--- config.mk ---
export PLATFORM = ihp-sg13g2
export DESIGN_NAME = ls_unit
export DESIGN_NICKNAME = d
export VERILOG_FILES = /design/src/rtl/ls_pkg.sv /design/src/rtl/ls_lane_extract.sv /design/src/rtl/ls_unit.sv
export SDC_FILE = /design/constraint.sdc
export NUM_CORES = 1
export LEC_CHECK = 0
export ABC_AREA = 1
export BUFFER_PORTS_ARGS = -buffer_cell sg13g2_buf_2
export CAP_MARGIN = 20
export CORE_ASPECT_RATIO = 0.9
export CORE_UTILIZATION = 50
export CTS_CLUSTER_DIAMETER = 120
export DETAILED_ROUTE_END_ITERATION = 8
export GPL_TIMING_DRIVEN = 0
export PLACE_DENSITY = 0.77
export REMOVE_ABC_BUFFERS = 1
export SYNTH_ARGS = -nofsm -noshare
export SYNTH_HDL_FRONTEND = slang
export SYNTH_SLANG_ARGS = --single-unit
export TNS_END_PERCENT = 1
--- constraint.sdc ---
create_clock -name clk -period 1.5 [get_ports clk]
set_input_delay 0.375 -clock clk [delete_from_list [all_inputs] [get_ports clk]]
set_output_delay 0.375 -clock clk [all_outputs]
set_load 0.03 [all_outputs]
--- src/rtl/ls_pkg.sv ---
// Shared size encodings, FSM state type and lane width for the load/store sequencer.
package ls_pkg;

  localparam int LANE_W = 8;

  localparam logic [1:0] LS_NONE = 2'b00;
  localparam logic [1:0] LS_BYTE = 2'b01;
  localparam logic [1:0] LS_HALF = 2'b10;
  localparam logic [1:0] LS_WORD = 2'b11;

  typedef enum logic [2:0] {
    IDLE,
    RD_REQ,
    RD_WAIT,
    CAPTURE,
    MERGE,
    WRITE,
    FIN
  } ls_state_t;

endpackage

--- src/rtl/ls_lane_extract.sv ---
// Picks the byte/half/word lane of a little-endian memory word and zero- or sign-extends it.
module ls_lane_extract
  import ls_pkg::*;
#(
  parameter int DATA_W = 32
) (
  input  logic [DATA_W-1:0] data,
  input  logic [1:0]        offset,
  input  logic [1:0]        size,
  input  logic              sign_ext,
  output logic [DATA_W-1:0] result
);

  logic signed [LANE_W-1:0]   byte_lane;
  logic signed [2*LANE_W-1:0] half_lane;

  always_comb begin
    byte_lane = data[7:0];
    case (offset)
      2'd1:    byte_lane = data[15:8];
      2'd2:    byte_lane = data[23:16];
      2'd3:    byte_lane = data[31:24];
      default: byte_lane = data[7:0];
    endcase
    // addr[0] plays no part in half selection
    half_lane = offset[1] ? data[31:16] : data[15:0];

    result = data;
    case (size)
      LS_BYTE: result = sign_ext ? DATA_W'(byte_lane) : DATA_W'($unsigned(byte_lane));
      LS_HALF: result = sign_ext ? DATA_W'(half_lane) : DATA_W'($unsigned(half_lane));
      default: result = data;
    endcase
  end

endmodule

--- src/rtl/ls_unit.sv ---
// Multicycle load/store sequencer with read-modify-write for sub-word stores.
// Optional misalignment trap enabled by defining LS_MISALIGN_TRAP_EN.
module ls_unit
  import ls_pkg::*;
#(
  parameter int ADDR_W  = 32,
  parameter int DATA_W  = 32,
  parameter int MEM_LAT = 1
) (
  input  logic              clk,
  input  logic              reset,
  input  logic              start,
  input  logic              is_store,
  input  logic [1:0]        size,
  input  logic              sign_ext,
  input  logic [ADDR_W-1:0] addr,
  input  logic [DATA_W-1:0] store_data,
  output logic              busy,
  output logic              done,
  output logic              err,
  output logic [DATA_W-1:0] load_data,
  output logic [ADDR_W-1:0] mem_addr,
  output logic              mem_wr,
  output logic [DATA_W-1:0] mem_wdata,
  input  logic [DATA_W-1:0] mem_rdata
);

  if (DATA_W != 32) begin : g_bad_data_w
    $error("ls_unit: DATA_W must be 32");
  end
  if (MEM_LAT < 1 || MEM_LAT > 4) begin : g_bad_mem_lat
    $error("ls_unit: MEM_LAT must be in 1..4");
  end

  ls_state_t         state, nxt;
  logic [2:0]        wait_cnt;
  logic              mis_q;
  logic              misalign;
  logic [1:0]        req_off;
  logic [1:0]        req_size;
  logic              req_sign;
  logic              req_store;
  logic [DATA_W-1:0] req_data;
  logic [DATA_W-1:0] extracted;

`ifdef LS_MISALIGN_TRAP_EN
  assign misalign = ((size == LS_HALF) && addr[0]) ||
                    ((size == LS_WORD) && (addr[1:0] != 2'b00));
`else
  assign misalign = 1'b0;
`endif

  function automatic logic [DATA_W-1:0] lane_merge(
    input logic [DATA_W-1:0] word,
    input logic [1:0]        off,
    input logic [1:0]        sz,
    input logic [DATA_W-1:0] src
  );
    logic [DATA_W-1:0] r;
    r = word;
    if (sz == LS_BYTE) begin
      case (off)
        2'd0:    r[7:0]   = src[7:0];
        2'd1:    r[15:8]  = src[7:0];
        2'd2:    r[23:16] = src[7:0];
        default: r[31:24] = src[7:0];
      endcase
    end else if (sz == LS_HALF) begin
      if (off[1]) r[31:16] = src[15:0];
      else        r[15:0]  = src[15:0];
    end
    return r;
  endfunction

  ls_lane_extract #(.DATA_W(DATA_W)) u_extract (
    .data     (mem_rdata),
    .offset   (req_off),
    .size     (req_size),
    .sign_ext (req_sign),
    .result   (extracted)
  );

  always_comb begin
    nxt = state;
    case (state)
      IDLE: begin
        if (start) begin
          if (size == LS_NONE || misalign)      nxt = FIN;
          else if (is_store && size == LS_WORD) nxt = WRITE;
          else                                  nxt = RD_REQ;
        end
      end
      RD_REQ:  nxt = RD_WAIT;
      // RD_WAIT lasts MEM_LAT cycles so mem_rdata is settled on entry to CAPTURE/MERGE
      RD_WAIT: if (wait_cnt == 3'(MEM_LAT - 1)) nxt = req_store ? MERGE : CAPTURE;
      CAPTURE: nxt = FIN;
      MERGE:   nxt = WRITE;
      WRITE:   nxt = FIN;
      FIN:     nxt = IDLE;
      default: nxt = IDLE;
    endcase
  end

  assign busy   = (state != IDLE);
  assign done   = (state == FIN);
  assign err    = done && mis_q;
  assign mem_wr = (state == WRITE);

  always_ff @(posedge clk) begin
    if (reset) begin
      state     <= IDLE;
      wait_cnt  <= '0;
      mis_q     <= 1'b0;
      load_data <= '0;
      mem_addr  <= '0;
      mem_wdata <= '0;
    end else begin
      state <= nxt;
      case (state)
        IDLE: begin
          if (start) begin
            mis_q <= misalign;
            if (nxt != FIN) mem_addr <= {addr[ADDR_W-1:2], 2'b00};
            if (nxt == WRITE) mem_wdata <= store_data;
          end
        end
        RD_REQ:  wait_cnt  <= '0;
        RD_WAIT: wait_cnt  <= wait_cnt + 3'd1;
        CAPTURE: load_data <= extracted;
        MERGE:   mem_wdata <= lane_merge(mem_rdata, req_off, req_size, req_data);
        default: ;
      endcase
    end
  end

  // Request fields are only consumed while busy, so they carry no reset
  always_ff @(posedge clk) begin
    if (state == IDLE && start) begin
      req_off   <= addr[1:0];
      req_size  <= size;
      req_sign  <= sign_ext;
      req_store <= is_store;
      req_data  <= store_data;
    end
  end

endmodule

--- ihp-sg13g2_excerpts/config.mk ---
# From ihp-sg13g2/config.mk (excerpt)
# A value set with ?= is a default, which the design's own settings replace.
export DONT_USE_CELLS += \
sg13g2_lgcp_1 \
sg13g2_sighold \
sg13g2_slgcp_1 \
sg13g2_dfrbp_2
export CORE_MARGIN ?= 17.5
export PLACE_DENSITY ?= 0.65
export MIN_ROUTING_LAYER    ?= Metal2
export MAX_ROUTING_LAYER    ?= Metal5
--- ihp-sg13g2_excerpts/tech.lef ---
# From ihp-sg13g2/lef/sg13g2_tech.lef (excerpt)
LAYER Metal2
  TYPE ROUTING ;
  DIRECTION VERTICAL ;
  PITCH 0.48 ;
  WIDTH 0.20 ;
END Metal2
LAYER Metal3
  TYPE ROUTING ;
  DIRECTION HORIZONTAL ;
  PITCH 0.42 ;
  WIDTH 0.20 ;
END Metal3
LAYER Metal4
  TYPE ROUTING ;
  DIRECTION VERTICAL ;
  PITCH 0.48 ;
  WIDTH 0.20 ;
END Metal4
LAYER Metal5
  TYPE ROUTING ;
  DIRECTION HORIZONTAL ;
  PITCH 0.42 ;
  WIDTH 0.20 ;
END Metal5
# From ihp-sg13g2/lef/sg13g2_stdcell.lef (excerpt)
SITE CoreSite
  CLASS CORE ;
  SIZE 0.48 BY 3.78 ;
END CoreSite
--- ihp-sg13g2_excerpts/setRC.tcl ---
# From ihp-sg13g2/setRC.tcl (excerpt)
# Resistance in kohm and capacitance in pF, per um of wire. Final timing uses extracted values instead.
set_layer_rc -layer Metal2 -resistance 2.53519E-03 -capacitance 1.69121E-04
set_layer_rc -layer Metal3 -resistance 1.54329E-03 -capacitance 1.82832E-04
set_layer_rc -layer Metal4 -resistance 6.31424E-04 -capacitance 1.66454E-04
set_layer_rc -layer Metal5 -resistance 6.84051E-04 -capacitance 8.57431E-05
set_wire_rc -signal -resistance 2.07259E-03 -capacitance 1.73072E-04
set_wire_rc -clock -resistance 2.48603E-03 -capacitance 1.44812E-04
--- ihp-sg13g2_excerpts/cells.lib ---
/* Parts of the Liberty data used for synthesis and timing (excerpt, values as in the source). It
   holds, for a selection of cell families, the type with the most total area after synthesis (run
   1). Some cells of the worst setup path after synthesis (run 1) are included. Some of that path's
   arcs have their delay table, with only the index points near the path's slews and loads. The
   other tables are samples, cut to their first index points. Other cells, attributes and tables are
   omitted. */
/* ihp-sg13g2/lib/sg13g2_stdcell_typ_1p20V_25C.lib */
library (sg13g2_stdcell_typ_1p20V_25C) {
  delay_model : table_lookup;
  capacitive_load_unit (1,pf);
  leakage_power_unit : "1pW";
  time_unit : "1ns";
  voltage_unit : "1V";
  nom_temperature : 25;
  nom_voltage : 1.2;
  operating_conditions (sg13g2_stdcell_typ_1p20V_25C) {
    process : 1;
    temperature : 25;
    voltage : 1.2;
  }
  lu_table_template (TIMING_DELAY_7x7ds1) {
    variable_1 : input_net_transition;
    variable_2 : total_output_net_capacitance;
  }
  power_lut_template (passive_POWER_7x1ds1) {
    variable_1 : input_transition_time;
  }
  cell (sg13g2_a21oi_1) {
    area : 9.072;
    cell_leakage_power : 114.477;
    pin (Y) {
      direction : "output";
      function : "!((A1*A2)+B1)";
    }
    pin (A1) {
      direction : "input";
      capacitance : 0.00301392;
      rise_capacitance : 0.00298592;
      fall_capacitance : 0.00304192;
    }
    pin (A2) {
      direction : "input";
      capacitance : 0.00304949;
      rise_capacitance : 0.00309582;
      fall_capacitance : 0.00300316;
    }
    pin (B1) {
      direction : "input";
      capacitance : 0.00287829;
      rise_capacitance : 0.0029488;
      fall_capacitance : 0.00280779;
    }
  }
  cell (sg13g2_buf_4) {
    area : 14.5152;
    pin (X) {
      direction : "output";
      function : "A";
      timing () {
        related_pin : "A";
        timing_sense : positive_unate;
        timing_type : combinational;
        cell_rise (TIMING_DELAY_7x7ds1) {
          index_1 ("0.0186, 0.0966, 0.174");
          index_2 ("0.001, 0.0936");
          values ( \
            "0.0708627, 0.146472", \
            "0.112562, 0.189354", \
            "0.142069, 0.221334" \
          );
        }
        cell_fall (TIMING_DELAY_7x7ds1) {
          index_1 ("0.0186, 0.0966");
          index_2 ("0.001, 0.0936, 0.156");
          values ( \
            "0.0624446, 0.126646, 0.162059", \
            "0.0998451, 0.165055, 0.200625" \
          );
        }
      }
    }
    pin (A) {
      direction : "input";
      capacitance : 0.00370215;
      rise_capacitance : 0.0038592;
      fall_capacitance : 0.00354511;
    }
  }
  cell (sg13g2_dfrbpq_1) {
    area : 48.9888;
    cell_leakage_power : 510.516;
    pin (Q) {
      direction : "output";
      function : "IQ";
    }
    pin (CLK) {
      direction : "input";
      capacitance : 0.00276968;
      rise_capacitance : 0.00296935;
      fall_capacitance : 0.00253673;
      internal_power () {
        rise_power (passive_POWER_7x1ds1) {
          index_1 ("0.0186, 0.0966, 0.174");
          values ( \
            "0.0110468, 0.0106605, 0.0106869" \
          );
        }
      }
    }
    pin (D) {
      direction : "input";
      capacitance : 0.00141962;
      rise_capacitance : 0.00140953;
      fall_capacitance : 0.00142972;
    }
    pin (RESET_B) {
      direction : "input";
      capacitance : 0.00508666;
      rise_capacitance : 0.00509659;
      fall_capacitance : 0.00507838;
    }
    ff (IQ,IQN) {
      clear : "RESET_B'";
      clocked_on : "CLK";
      next_state : "D";
    }
  }
  cell (sg13g2_inv_1) {
    area : 5.4432;
    pin (Y) {
      direction : "output";
      function : "!(A)";
      timing () {
        related_pin : "A";
        timing_sense : negative_unate;
        timing_type : combinational;
        cell_fall (TIMING_DELAY_7x7ds1) {
          index_1 ("0.0186, 0.0966, 0.174");
          index_2 ("0.001, 0.0234");
          values ( \
            "0.0198838, 0.0721482", \
            "0.0396842, 0.11785", \
            "0.0504068, 0.151895" \
          );
        }
      }
    }
    pin (A) {
      direction : "input";
      capacitance : 0.00286745;
      rise_capacitance : 0.0029192;
      fall_capacitance : 0.00281571;
    }
  }
  cell (sg13g2_nand2_1) {
    area : 7.2576;
    cell_leakage_power : 81.2456;
    pin (Y) {
      direction : "output";
      function : "!(A*B)";
      timing () {
        related_pin : "A";
        timing_sense : negative_unate;
        timing_type : combinational;
        cell_fall (TIMING_DELAY_7x7ds1) {
          index_1 ("0.0186, 0.0966, 0.174");
          index_2 ("0.001, 0.0234");
          values ( \
            "0.0301493, 0.124142", \
            "0.0529312, 0.165599", \
            "0.0657727, 0.201198" \
          );
        }
      }
    }
    pin (A) {
      direction : "input";
      capacitance : 0.00288593;
      rise_capacitance : 0.00292764;
      fall_capacitance : 0.00284422;
    }
    pin (B) {
      direction : "input";
      capacitance : 0.00297812;
      rise_capacitance : 0.00309603;
      fall_capacitance : 0.0028602;
    }
  }
  cell (sg13g2_nand3_1) {
    area : 9.072;
    pin (Y) {
      direction : "output";
      function : "!(A*B*C)";
      timing () {
        related_pin : "A";
        timing_sense : negative_unate;
        timing_type : combinational;
        cell_rise (TIMING_DELAY_7x7ds1) {
          index_1 ("0.0186, 0.0966");
          index_2 ("0.001, 0.0234");
          values ( \
            "0.0256186, 0.0893872", \
            "0.0492942, 0.132368" \
          );
        }
      }
    }
    pin (A) {
      direction : "input";
      capacitance : 0.00287977;
      rise_capacitance : 0.00291574;
      fall_capacitance : 0.0028438;
    }
    pin (B) {
      direction : "input";
      capacitance : 0.00300949;
      rise_capacitance : 0.00311491;
      fall_capacitance : 0.00290407;
    }
    pin (C) {
      direction : "input";
      capacitance : 0.00297917;
      rise_capacitance : 0.00310025;
      fall_capacitance : 0.00285809;
    }
  }
  cell (sg13g2_nor3_2) {
    area : 16.3296;
    pin (Y) {
      direction : "output";
      function : "!(A+B+C)";
      timing () {
        related_pin : "B";
        timing_sense : negative_unate;
        timing_type : combinational;
        cell_rise (TIMING_DELAY_7x7ds1) {
          index_1 ("0.0186, 0.0966");
          index_2 ("0.001, 0.0468");
          values ( \
            "0.0646975, 0.269395", \
            "0.0892436, 0.298488" \
          );
        }
      }
    }
    pin (A) {
      direction : "input";
      capacitance : 0.00575969;
      rise_capacitance : 0.00569391;
      fall_capacitance : 0.00582547;
    }
    pin (B) {
      direction : "input";
      capacitance : 0.0057518;
      rise_capacitance : 0.00575015;
      fall_capacitance : 0.00575344;
    }
    pin (C) {
      direction : "input";
      capacitance : 0.00557185;
      rise_capacitance : 0.00574315;
      fall_capacitance : 0.00540054;
    }
  }
  cell (sg13g2_o21ai_1) {
    area : 9.072;
    cell_leakage_power : 126.64;
    pin (Y) {
      direction : "output";
      function : "!((A1+A2)*B1)";
    }
    pin (A1) {
      direction : "input";
      capacitance : 0.00337155;
      rise_capacitance : 0.00346418;
      fall_capacitance : 0.00327892;
    }
    pin (A2) {
      direction : "input";
      capacitance : 0.0033406;
      rise_capacitance : 0.00352754;
      fall_capacitance : 0.00315366;
    }
    pin (B1) {
      direction : "input";
      capacitance : 0.00320963;
      rise_capacitance : 0.00329962;
      fall_capacitance : 0.00311964;
    }
  }
}
[The excerpt's cells in the synthesized netlist (run 1)]
Instances and area
  dfrbpq_1: number 122, total area 5976.6 um^2
  nand2_1: number 168, total area 1219.3 um^2
  a21oi_1: number 113, total area 1025.1 um^2
  o21ai_1: number 109, total area 988.8 um^2
  inv_1: number 101, total area 549.8 um^2
  nand3_1: number 48, total area 435.5 um^2
  buf_4: number 10, total area 145.2 um^2
  nor3_2: number 3, total area 49.0 um^2
  other types (20): number 269, total area 2412.8 um^2
  all cells: number 943, total area 12802.0 um^2

[Slew, load and delay along the worst setup path after synthesis (run 1)]
OpenSTA, ideal clock, no wires.
Launch
  path kind: input -> register
  input arrival: 0.3750 ns
Arc by arc
  inv_1: pins A to Y, transitions rise to fall, slew at the input 0.0000 ns, output load 0.0058 pF, cell delay 0.0249 ns
  nor3_2: pins B to Y, transitions fall to rise, slew at the input 0.0206 ns, output load 0.0039 pF, cell delay 0.0781 ns
  buf_4: pins A to X, transitions rise to rise, slew at the input 0.0626 ns, output load 0.0270 pF, cell delay 0.1158 ns
  nand2_1: pins A to Y, transitions rise to fall, slew at the input 0.0453 ns, output load 0.0051 pF, cell delay 0.0562 ns
  nand3_1: pins A to Y, transitions fall to rise, slew at the input 0.0457 ns, output load 0.0029 pF, cell delay 0.0399 ns
  nand2_1: pins A to Y, transitions rise to fall, slew at the input 0.0375 ns, output load 0.0036 pF, cell delay 0.0468 ns
  buf_4: pins A to X, transitions fall to fall, slew at the input 0.0362 ns, output load 0.0417 pF, cell delay 0.0992 ns
  buf_8: pins A to X, transitions fall to fall, slew at the input 0.0464 ns, output load 0.0291 pF, cell delay 0.0862 ns
  nand2b_1: pins B to Y, transitions fall to rise, slew at the input 0.0273 ns, output load 0.0029 pF, cell delay 0.0348 ns
  nand2_1: pins A to Y, transitions rise to fall, slew at the input 0.0292 ns, output load 0.0028 pF, cell delay 0.0412 ns
  nor2_1: pins B to Y, transitions fall to rise, slew at the input 0.0426 ns, output load 0.0014 pF, cell delay 0.0450 ns
End of the path
  data arrival time: 1.0432 ns
  data required time: 1.3792 ns
  setup slack: 0.3360 ns

==> flow_summary.json, run 1 <==
{
  "worstSetupPathType": "reg -> reg",
  "grt_setup_unrepaired": "yes",
  "hold_buffers": 0,
  "vdd_drop_max_uv": 45400,
  "worstPathRequired_ns": 1.75,
  "port_buffers": 199,
  "synth.area.top_cells": "dfrbpq_1 47%, nand2_1 9.5%, a21oi_1 8.0%, o21ai_1 7.7%, nor2_1 5.9%",
  "synth.yosys.seq_area_share": 0.467,
  "syn_area_per_cell_sq_um": 13.6,
  "regArea_sq_mm": 0.00599,
  "postSynthCellCount": 943,
  "cts_root_buf": "buf_8",
  "ios": 203,
  "power_switching_share": 0.301,
  "rrSetupSlack_ns": 0.06,
  "drtIter0Drc": 543,
  "r2r-start": "state[1]",
  "wl_per_cell_um": 25.4,
  "routed_wl_um": 35000,
  "total_power_uw": 14700,
  "path_depth": 14,
  "setup_slack_ns": 0.0579,
  "hold_violations": 0,
  "finalCritPeriodShare": 0.961,
  "comb_power_share": 0.305,
  "multi_input_comb_area_sq_mm": 0.00557,
  "vias": 7468,
  "max-cap-violations": 0,
  "synth_top_area_cell": "dfrbpq_1",
  "final_nets": 1476,
  "powerDensity_mw_per_mm2": 835,
  "tritoncts": "done",
  "synth-main-ff-cell": "dfrbpq_1",
  "syn_area_sq_mm": 0.0128,
  "track_usage": 0.121,
  "overflow": 0,
  "rr_worst_depth": 14,
  "cpMostUsedCell": "buf_8",
  "slew_headroom": 0.875,
  "cts_sinks": 122,
  "worstReg2RegEnd": "mem_wdata[5]",
  "fp.dieH_um": 187,
  "globalplace.congestion": 0.512,
  "worstPathCellList": "nor2_2 > buf_2 > nand2_2 > buf_2 > buf_4 > nand3_1 > nand2_2 > buf_8 > buf_8 > buf_8 > buf_8 > nand2b_1 > nand2_1 > nor2_2",
  "grt_pass1_wl_um": 51500,
  "min_path_type": "in -> reg",
  "crit_start": "state[1]",
  "outcome": "finished, violations left",
  "yosys.area.top_type_share": 0.467,
  "worst_clock_skew_ns": 0.00635,
  "post-route-util": 0.713,
  "grt_pass1_vias": 7372,
  "worst_setup_path_end_kind": "flip-flop",
  "dp_hpwl_um": 27400,
  "pwr-share-clk": 0.302,
  "final_max_slew_viol_count": 0,
  "yosysUniqueCellTypes": 28,
  "insertion_delay_ns": 0.37,
  "holdWs_ns": 0.172,
  "mostFrequentLayoutCells": "215 x buf_2, 161 x nand2_1, 122 x tiehi, 116 x dfrbpq_1, 113 x a21oi_1",
  "core_area_sq_mm": 0.0248,
  "leakage_uw": 0.567,
  "cpPeakStageDelay_ns": 0.20,
  "htreeDepth": 5,
  "final_common_cell": "buf_2",
  "ys_ff_latch": 122,
  "nFillCells": 1220,
  "drv_fanout": 1,
  "path_max_fanout": 8,
  "dp_slack_ns": -0.814,
  "antenna_found_initial": 0,
  "worst-slew-pin-transition_ns": 0.314,
  "initial_core_util": 0.517,
  "die_w_um": 204,
  "dieArea_sq_mm": 0.0380,
  "drive_gt1_frac": 0.246,
  "diodes": 0,
  "critPathCapture": "mem_wdata[5]",
  "ant_nets": 0,
  "crit_family": "buffers and inverters",
  "fin_crit_ns": 1.44,
  "power.share.sequential": 0.394,
  "hold_depth": 3,
  "power.switching_uw": 4430,
  "setup_viol": 0,
  "dr.pass1.iters": 4,
  "crit_buf_inv": 7,
  "cts_buffers": 49,
  "grt_max_degree": 17,
  "taps": 0,
  "p_int_uw": 10300,
  "rows": 39,
  "critPathArrivalTime_ns": 1.69,
  "fmaxAchievable_ghz": 0.693,
  "yosys_warnings": 1,
  "vias_per_cell": 5.42,
  "violations": "fanout limit",
  "critical_path.startpoint_type": "flip-flop",
  "syn_to_final_growth_pct": 37.9,
  "drcViolationCount": 0,
  "cts.clk_slew.worst_paths_ns": 0.02,
  "slowest_stage": "dfrbpq_2",
  "clock_path_buffers": 3
}
==> layout make-up <==
type                    instances  share of cell area
clock inverters                 6             0.00185
flip-flops and latches        122               0.339
inverters                     106              0.0344
repair buffers                321               0.172
tie cells                     125              0.0514
multi-input cells             648               0.315
clock buffers                  49              0.0852
==> metrics by stage <==
stage / std cells / setup TNS (ns) / area [sq um]
6_report: 1377 / 0 / 17700
5_1_grt: 1377 / -0.586 / 17700
4_1_cts: 1367 / -0.156 / 17400
3_5_place_dp: 1297 / -34.00 / 15500
3_3_place_gp: 1200 / -170.16 / 14800
2_1_floorplan: 1001 / -71.77 / 13000
==> per-layer routing <==
metal   vias to the layer above  wire [um]  GRT usage
Metal3                      287      14900      0.188
Metal5                        -         63          0
Metal4                       13       1980    0.00362
Metal2                     3297      18100      0.309
Metal1                     3871          -          -
==> kinds of logic after synthesis <==
family,count (synthesis),synth area share
other,2,0.00113
DFF,122,0.467
and+or+nand+nor,404,0.251
AOI/OAI and AO/OA,244,0.179
buffers and inverters,171,0.101
==> synth_stat cells (3+ instances only) <==
cell / n
o21ai_1: 109
buf_1: 33
dfrbpq_1: 122
nand3_1: 48
inv_1: 101
nor3_2: 3
buf_8: 5
nand2_1: 168
a21oi_2: 10
buf_2: 16
nor3_1: 18
nand2b_1: 44
nor2b_1: 7
a22oi_1: 10
nor2_1: 104
buf_4: 10
a21oi_1: 113
nor2_2: 8
==> power by group through the flow <==
stage / registers [uW] / logic [uW] / clock network (uW)
5_1_grt: 5860 / 4910 / 4650
2_1_floorplan: 6210 / 2040 / 0
6_report: 5800 / 4490 / 4450
3_3_place_gp: 5780 / 3680 / 0
3_5_place_dp: 5820 / 3940 / 0
4_1_cts: 5790 / 4230 / 4480
==> state kept, by name, summed over array words and instances (netlist names) <==
signal / cells
load_data: 32
req_sign: 1
mem_addr: 30
req_store: 1
req_data: 16
req_size: 2
mem_wdata: 32
state: 3
wait_cnt: 3
req_off: 2
==> worst min path at each step <==
stage          slack [ns]            to    startpoint
6_report             0.17   mem_addr[8]       addr[8]
5_1_grt              0.14   mem_addr[2]       addr[2]
4_1_cts              0.14   mem_addr[8]       addr[8]
3_3_place_gp         0.31   wait_cnt[1]   wait_cnt[1]
2_1_floorplan        0.29   wait_cnt[1]   wait_cnt[1]
3_5_place_dp         0.32  req_data[11]  req_data[11]
==> tightest hold or removal path, cell delays in order <==
cell and delay [ns]:
buf_2 0.06, inv_1 0.03, a21oi_1 0.05
==> what timing repair did <==
item	in CTS	in global routing
endpoints found under the setup margin	64	81
endpoints found under the hold margin	0	0
setup buffers	17	11
resized for setup	62	39
pin swaps	7	10
No activity file was read; power rests on OpenSTA's default activity.
==> run 2: changes to the inputs <==
--- a/config.mk
+++ b/config.mk
@@ -9,11 +9,12 @@
 export BUFFER_PORTS_ARGS = -buffer_cell sg13g2_buf_2
 export CAP_MARGIN = 20
 export CORE_ASPECT_RATIO = 0.9
-export CORE_UTILIZATION = 50
+export CORE_UTILIZATION = 49
 export CTS_CLUSTER_DIAMETER = 120
 export DETAILED_ROUTE_END_ITERATION = 8
+export GPL_ROUTABILITY_DRIVEN = 1
 export GPL_TIMING_DRIVEN = 0
-export PLACE_DENSITY = 0.77
+export PLACE_DENSITY = 0.78
 export REMOVE_ABC_BUFFERS = 1
 export SYNTH_ARGS = -nofsm -noshare
 export SYNTH_HDL_FRONTEND = slang
==> constraint.sdc (replaced) <==
create_clock -name clk -period 1.3 [get_ports clk]
set_input_delay 0.325 -clock clk [delete_from_list [all_inputs] [get_ports clk]]
set_output_delay 0.325 -clock clk [all_outputs]
set_load 0.03 [all_outputs]
==> flow_summary.json, run 2 (synthesis gave the netlist of run 1 again) <==
{
  "hold_buffers": 0,
  "dr.pass1.iters": 5,
  "metal3_usage": 0.192,
  "outcome": "finished, violations left",
  "worstPathRequired_ns": 1.55,
  "dieArea_sq_mm": 0.0387,
  "drv_fanout": 1,
  "grtUsagemetal2": 0.296,
  "taps": 0,
  "r2r-start": "req_size[0]",
  "drive_gt1_frac": 0.281,
  "busiest_layer": "Metal2",
  "dp_hpwl_um": 27200,
  "vias": 7858,
  "critPathArrivalTime_ns": 1.64,
  "power_switching_share": 0.302,
  "vias_per_cell": 5.63,
  "hold_depth": 3,
  "cpPeakStageDelay_ns": 0.21,
  "worstSetupPathType": "reg -> reg",
  "drcViolationCount": 0,
  "initial_core_util": 0.498,
  "ios": 203,
  "power.switching_uw": 5330,
  "mostFrequentLayoutCells": "228 x buf_2, 155 x nand2_1, 122 x tiehi, 115 x dfrbpq_1, 109 x o21ai_1",
  "holdWs_ns": 0.114,
  "cts_sinks": 122,
  "finalCritPeriodShare": 1.06,
  "worstReg2RegEnd": "mem_wdata[22]",
  "globalplace.congestion": 0.524,
  "slowest_stage": "dfrbpq_2",
  "fp.dieH_um": 188,
  "final_common_cell": "buf_2",
  "comb_power_share": 0.330,
  "violations": "fanout limit, setup timing",
  "cts_root_buf": "buf_8",
  "fin_cells": 1396,
  "htreeDepth": 5,
  "dp_cells": 1299,
  "nFillCells": 1228,
  "powerDensity_mw_per_mm2": 965,
  "cts.clk_slew.worst_paths_ns": 0.02,
  "multi_input_comb_area_sq_mm": 0.00568,
  "final_max_slew_viol_count": 0,
  "die_w_um": 205,
  "worst_setup_path_end_kind": "flip-flop",
  "min_path_type": "in -> reg",
  "grt_pass1_wl_um": 52900,
  "crit_family": "simple AND/OR/NAND/NOR gates",
  "total_power_uw": 17700,
  "rows": 40,
  "clock_path_buffers": 3,
  "cts_buffers": 49,
  "hold_violations": 0,
  "insertion_delay_ns": 0.39,
  "grt_setup_unrepaired": "yes",
  "fmaxAchievable_ghz": 0.723,
  "p_int_uw": 12300,
  "core_area_sq_mm": 0.0257,
  "power.share.sequential": 0.380,
  "regArea_sq_mm": 0.00599,
  "wl_per_cell_um": 26.1,
  "max-cap-violations": 0,
  "path_max_fanout": 8,
  "routed_wl_um": 36400,
  "syn_to_final_growth_pct": 43.0,
  "rrSetupSlack_ns": -0.08,
  "pwr-share-clk": 0.290,
  "worst-slew-pin-transition_ns": 0.230,
  "critical_path.startpoint_type": "flip-flop",
  "tritoncts": "done",
  "grt_use_metal4": 0.00421,
  "worstPathCellList": "inv_1 > nor2_2 > buf_8 > nand3_1 > buf_4 > buf_2 > nand3_1 > nand3_1 > nand2_1 > nor2_1 > nor2_2",
  "reg_top3": "load_data x32, mem_wdata x32, mem_addr x30",
  "final_nets": 1495,
  "drtIter0Drc": 673,
  "overflow": 0,
  "vdd_drop_max_uv": 14100,
  "worst_clock_skew_ns": 0.0284,
  "track_usage": 0.120,
  "antenna_found_initial": 0,
  "diodes": 0,
  "setup_viol": 37,
  "grt_pass1_vias": 7588,
  "cpMostUsedCell": "nand3_1",
  "fin_crit_ns": 1.38,
  "setup_slack_ns": -0.0834,
  "final.setup.tns_ns": -1.45,
  "ant_nets": 0,
  "hp-start": "addr[30]",
  "crit_buf_inv": 4,
  "worstHoldEndpoint": "mem_addr[30]",
  "slew_headroom": 0.908,
  "leakage_uw": 0.604,
  "grt_max_degree": 17,
  "port_buffers": 199,
  "rr_worst_depth": 11,
  "dp_slack_ns": -0.971
}
==> run 2: cell types whose count changed in the layout (fill, tap and decap cells not counted), sizes merged <==
cell,change
buf,+19
==> run 2: worst max path at each step <==
stage / from / endpoint / slack (ns) / cells after the start
final: req_size[0] / mem_wdata[22] / -0.08 / 11
after global placement: state[0] / load_data[2] / -2.57 / 7
after global routing: state[0] / mem_wdata[15] / -0.09 / 11
after floorplan: state[0] / load_data[1] / -1.34 / 7
after CTS: state[0] / mem_wdata[19] / -0.11 / 16
after detailed placement: start / mem_wdata[27] / -0.97 / 16
==> run 2: layout make-up <==
class	count	share of cell area
clock buffers	49	0.0822
clock inverters	6	0.00178
inverters	106	0.0339
multi-input cells	648	0.310
flip-flops and latches	122	0.327
tie cells	125	0.0496
repair buffers	340	0.195
==> run 2: repair_timing <==
| action | 4_1_cts | 5_1_grt |
|---|---|---|
| setup buffers | 23 | 21 |
| gates resized for setup | 130 | 55 |
| pin swaps | 18 | 25 |
| endpoints found under the setup margin | 99 | 81 |
==> run 2: per-layer routing <==
| layer | share of wire | wire (um) |
|---|---|---|
| Metal5 | 0.0036 | 132 |
| Metal4 | 0.070 | 2540 |
| Metal3 | 0.43 | 15600 |
| Metal2 | 0.50 | 18100 |
==> run 2: worst register-to-register path, delay by kind of cell (launching register included) <==
family                 cells  stage delay (ns)
AND/OR/NAND/NOR            7             0.64
buffers and inverters      4             0.43
flip-flops                 1             0.21
==> run 2: power groups by stage <==
| stage | Sequential (uW) | Clock, uW | Combinational (uW) |
|---|---|---|---|
| 3_3_place_gp | 6670 | 0 | 4240 |
| 6_report | 6710 | 5130 | 5840 |
| 5_1_grt | 6780 | 5380 | 6280 |
| 2_1_floorplan | 7160 | 0 | 2350 |
| 4_1_cts | 6680 | 5150 | 5360 |
| 3_5_place_dp | 6710 | 0 | 4570 |
==> run 2: through the flow <==
stage,util,instance area (sq um)
global placement,0.576,14800
detailed placement,0.604,15500
floorplan,-,13000
CTS,0.696,17900
finish,0.713,18300
global route,0.713,18300
==> run 3: changes to the inputs <==
--- a/config.mk
+++ b/config.mk
@@ -5,7 +5,6 @@
 export SDC_FILE = /design/constraint.sdc
 export NUM_CORES = 1
 export LEC_CHECK = 0
-export ABC_AREA = 1
 export BUFFER_PORTS_ARGS = -buffer_cell sg13g2_buf_2
 export CAP_MARGIN = 20
 export CORE_ASPECT_RATIO = 0.9
==> flow_summary.json, run 3 <==
{
  "diodes": 0,
  "cpPeakStageDelay_ns": 0.20,
  "cts_root_buf": "buf_8",
  "ios": 203,
  "synth.yosys.seq_area_share": 0.465,
  "taps": 0,
  "path_max_fanout": 7,
  "finalCritPeriodShare": 1.05,
  "path_depth": 9,
  "post-route-util": 0.719,
  "mostFrequentLayoutCells": "224 x buf_2, 122 x tiehi, 116 x a21oi_1, 115 x dfrbpq_1, 84 x o21ai_1",
  "slew_headroom": 0.903,
  "cts_buffers": 49,
  "yosys-top-cells-count": "133 x a21oi_1, 122 x dfrbpq_1, 93 x nand2_1, 84 x o21ai_1, 74 x mux2_1",
  "vdd_drop_max_uv": 20900,
  "drcViolationCount": 0,
  "grt_setup_unrepaired": "yes",
  "final_nets": 1329,
  "yosys_warnings": 1,
  "dp_slack_ns": -1.34,
  "violations": "fanout limit, setup timing",
  "final_max_slew_viol_count": 0,
  "critical_path.startpoint_type": "flip-flop",
  "overflow": 0,
  "clock_path_buffers": 3,
  "fp.dieH_um": 189,
  "min_path_type": "in -> reg",
  "wl_per_cell_um": 30.3,
  "worstSetupPathType": "reg -> reg",
  "pwr-share-clk": 0.278,
  "leakage_uw": 0.621,
  "track_usage": 0.123,
  "setup_viol": 50,
  "p_int_uw": 13100,
  "fin_crit_ns": 1.36,
  "worstPathRequired_ns": 1.55,
  "final_common_cell": "buf_2",
  "synth.area.top_cells": "dfrbpq_1 46%, mux2_1 10%, a21oi_1 9.4%, o21ai_1 5.9%, nand2_1 5.3%",
  "syn_to_final_growth_pct": 44.2,
  "powerDensity_mw_per_mm2": 998,
  "initial_core_util": 0.499,
  "max-cap-violations": 0,
  "synth-main-ff-cell": "dfrbpq_1",
  "routed_wl_um": 37200,
  "critPathArrivalTime_ns": 1.61,
  "insertion_delay_ns": 0.37,
  "rows": 40,
  "cts.clk_slew.worst_paths_ns": 0.02,
  "cts_sinks": 122,
  "yosysUniqueCellTypes": 30,
  "comb_power_share": 0.364,
  "globalplace.congestion": 0.507,
  "tritoncts": "done",
  "synth_top_area_cell": "dfrbpq_1",
  "syn_area_per_cell_sq_um": 16.2,
  "grt_pass1_wl_um": 53900,
  "htreeDepth": 5,
  "ant_nets": 0,
  "power.switching_uw": 5400,
  "yosysMostFrequentCell": "a21oi_1",
  "drtIter0Drc": 569,
  "grt_max_degree": 17,
  "fin_cells": 1230,
  "reg_top3": "load_data x32, mem_wdata x32, mem_addr x30",
  "worst-slew-pin-transition_ns": 0.244,
  "core_area_sq_mm": 0.0258,
  "outcome": "finished, violations left",
  "dp_hpwl_um": 27800,
  "power.share.sequential": 0.358,
  "ys_ff_latch": 122,
  "drv_fanout": 1,
  "yosys.area.top_type_share": 0.465,
  "worstPathCellList": "buf_8 > buf_16 > nand3b_1 > buf_8 > a21o_2 > buf_1 > a22oi_1 > a21oi_1 > mux2_1",
  "dr.pass1.iters": 5,
  "postSynthCellCount": 792,
  "fmaxAchievable_ghz": 0.734,
  "worst_setup_path_end_kind": "flip-flop",
  "crit_family": "buffers and inverters",
  "drive_gt1_frac": 0.324,
  "cpMostUsedCell": "buf_8",
  "vias": 7525,
  "crit_buf_inv": 4,
  "power_switching_share": 0.292,
  "final.setup.tns_ns": -1.03,
  "dieArea_sq_mm": 0.0388,
  "grt_pass1_vias": 7270,
  "vias_per_cell": 6.12,
  "port_buffers": 199,
  "worst_clock_skew_ns": 0.00634,
  "hold_depth": 3,
  "hold_violations": 0,
  "nFillCells": 1109,
  "dp_cells": 1136,
  "syn_area_sq_mm": 0.0129,
  "total_power_uw": 18500,
  "rr_worst_depth": 9,
  "die_w_um": 206,
  "antenna_found_initial": 0,
  "slowest_stage": "dfrbpq_2",
  "setup_slack_ns": -0.0623
}
[run 3: worst paths after layout]
check,start,endpoint,slack [ns]
worst max-delay path,req_size[1],mem_wdata[29],-0.06
worst min-delay path,addr[28],mem_addr[28],0.13
worst max register to register,req_size[1],mem_wdata[29],-0.06
worst min register to register,mem_addr[9],mem_addr[9],0.29
[run 3: cells by family (layout without fill, tap and decap cells)]
family          count (synthesis)  count (layout)  share of synthesized area
buf+inv                        93             408                     0.0676
other cells                     2             125                    0.00113
simple gates                  239             239                      0.161
mux                            75              75                      0.107
flops                         122             122                      0.465
compound gates                261             261                      0.198
[run 3: power groups by stage]
stage	clock, uW	sequential [uW]	combinational (uW)
final	5140	6630	6740
after global routing	5380	6700	7170
after global placement	0	6920	4600
after detailed placement	0	6590	5220
after floorplan	0	7070	2870
after CTS	5160	6610	5900
[run 3: final cells by class]
cell class	count	area, sq um	area share
clock buffer	49	1500	0.0811
multi-input combinational	575	6220	0.335
tie	125	907	0.0489
sequential	122	5990	0.323
timing repair buffer	341	3810	0.205
inverter	12	78.0	0.00421
clock inverter	6	32.7	0.00176
[run 3: per-stage QoR]
stage          hold slack (ns)  area (sq um)
2_1_floorplan            0.296         12900
3_3_place_gp             0.285         14800
3_5_place_dp             0.289         15500
4_1_cts                  0.107         17700
5_1_grt                 0.0988         18500
6_report                 0.128         18500
[run 3: tightest hold or removal path: stages]
cell and delay (ns):
buf_2 0.06, nand2_2 0.03, a21oi_2 0.04
[run 3: timing repair]
| action | 4_1_cts | 5_1_grt |
|---|---|---|
| setup buffers | 26 | 27 |
| pin swaps | 14 | 36 |
| hold buffers | 0 | 0 |
| endpoints found under the setup margin | 100 | 95 |
| cloned | 0 | 0 |
| resized for setup | 126 | 107 |
| hold endpoints to repair | 0 | 0 |
[run 3: per-layer routing]
metal   track usage  wire [um]  up-vias  share of wire
Metal2        0.307      18900     3500           0.51
Metal5            0        112        -         0.0030
Metal1            -          -     3635              -
Metal3        0.190      15600      375           0.42
Metal4      0.00622       2650       15          0.071
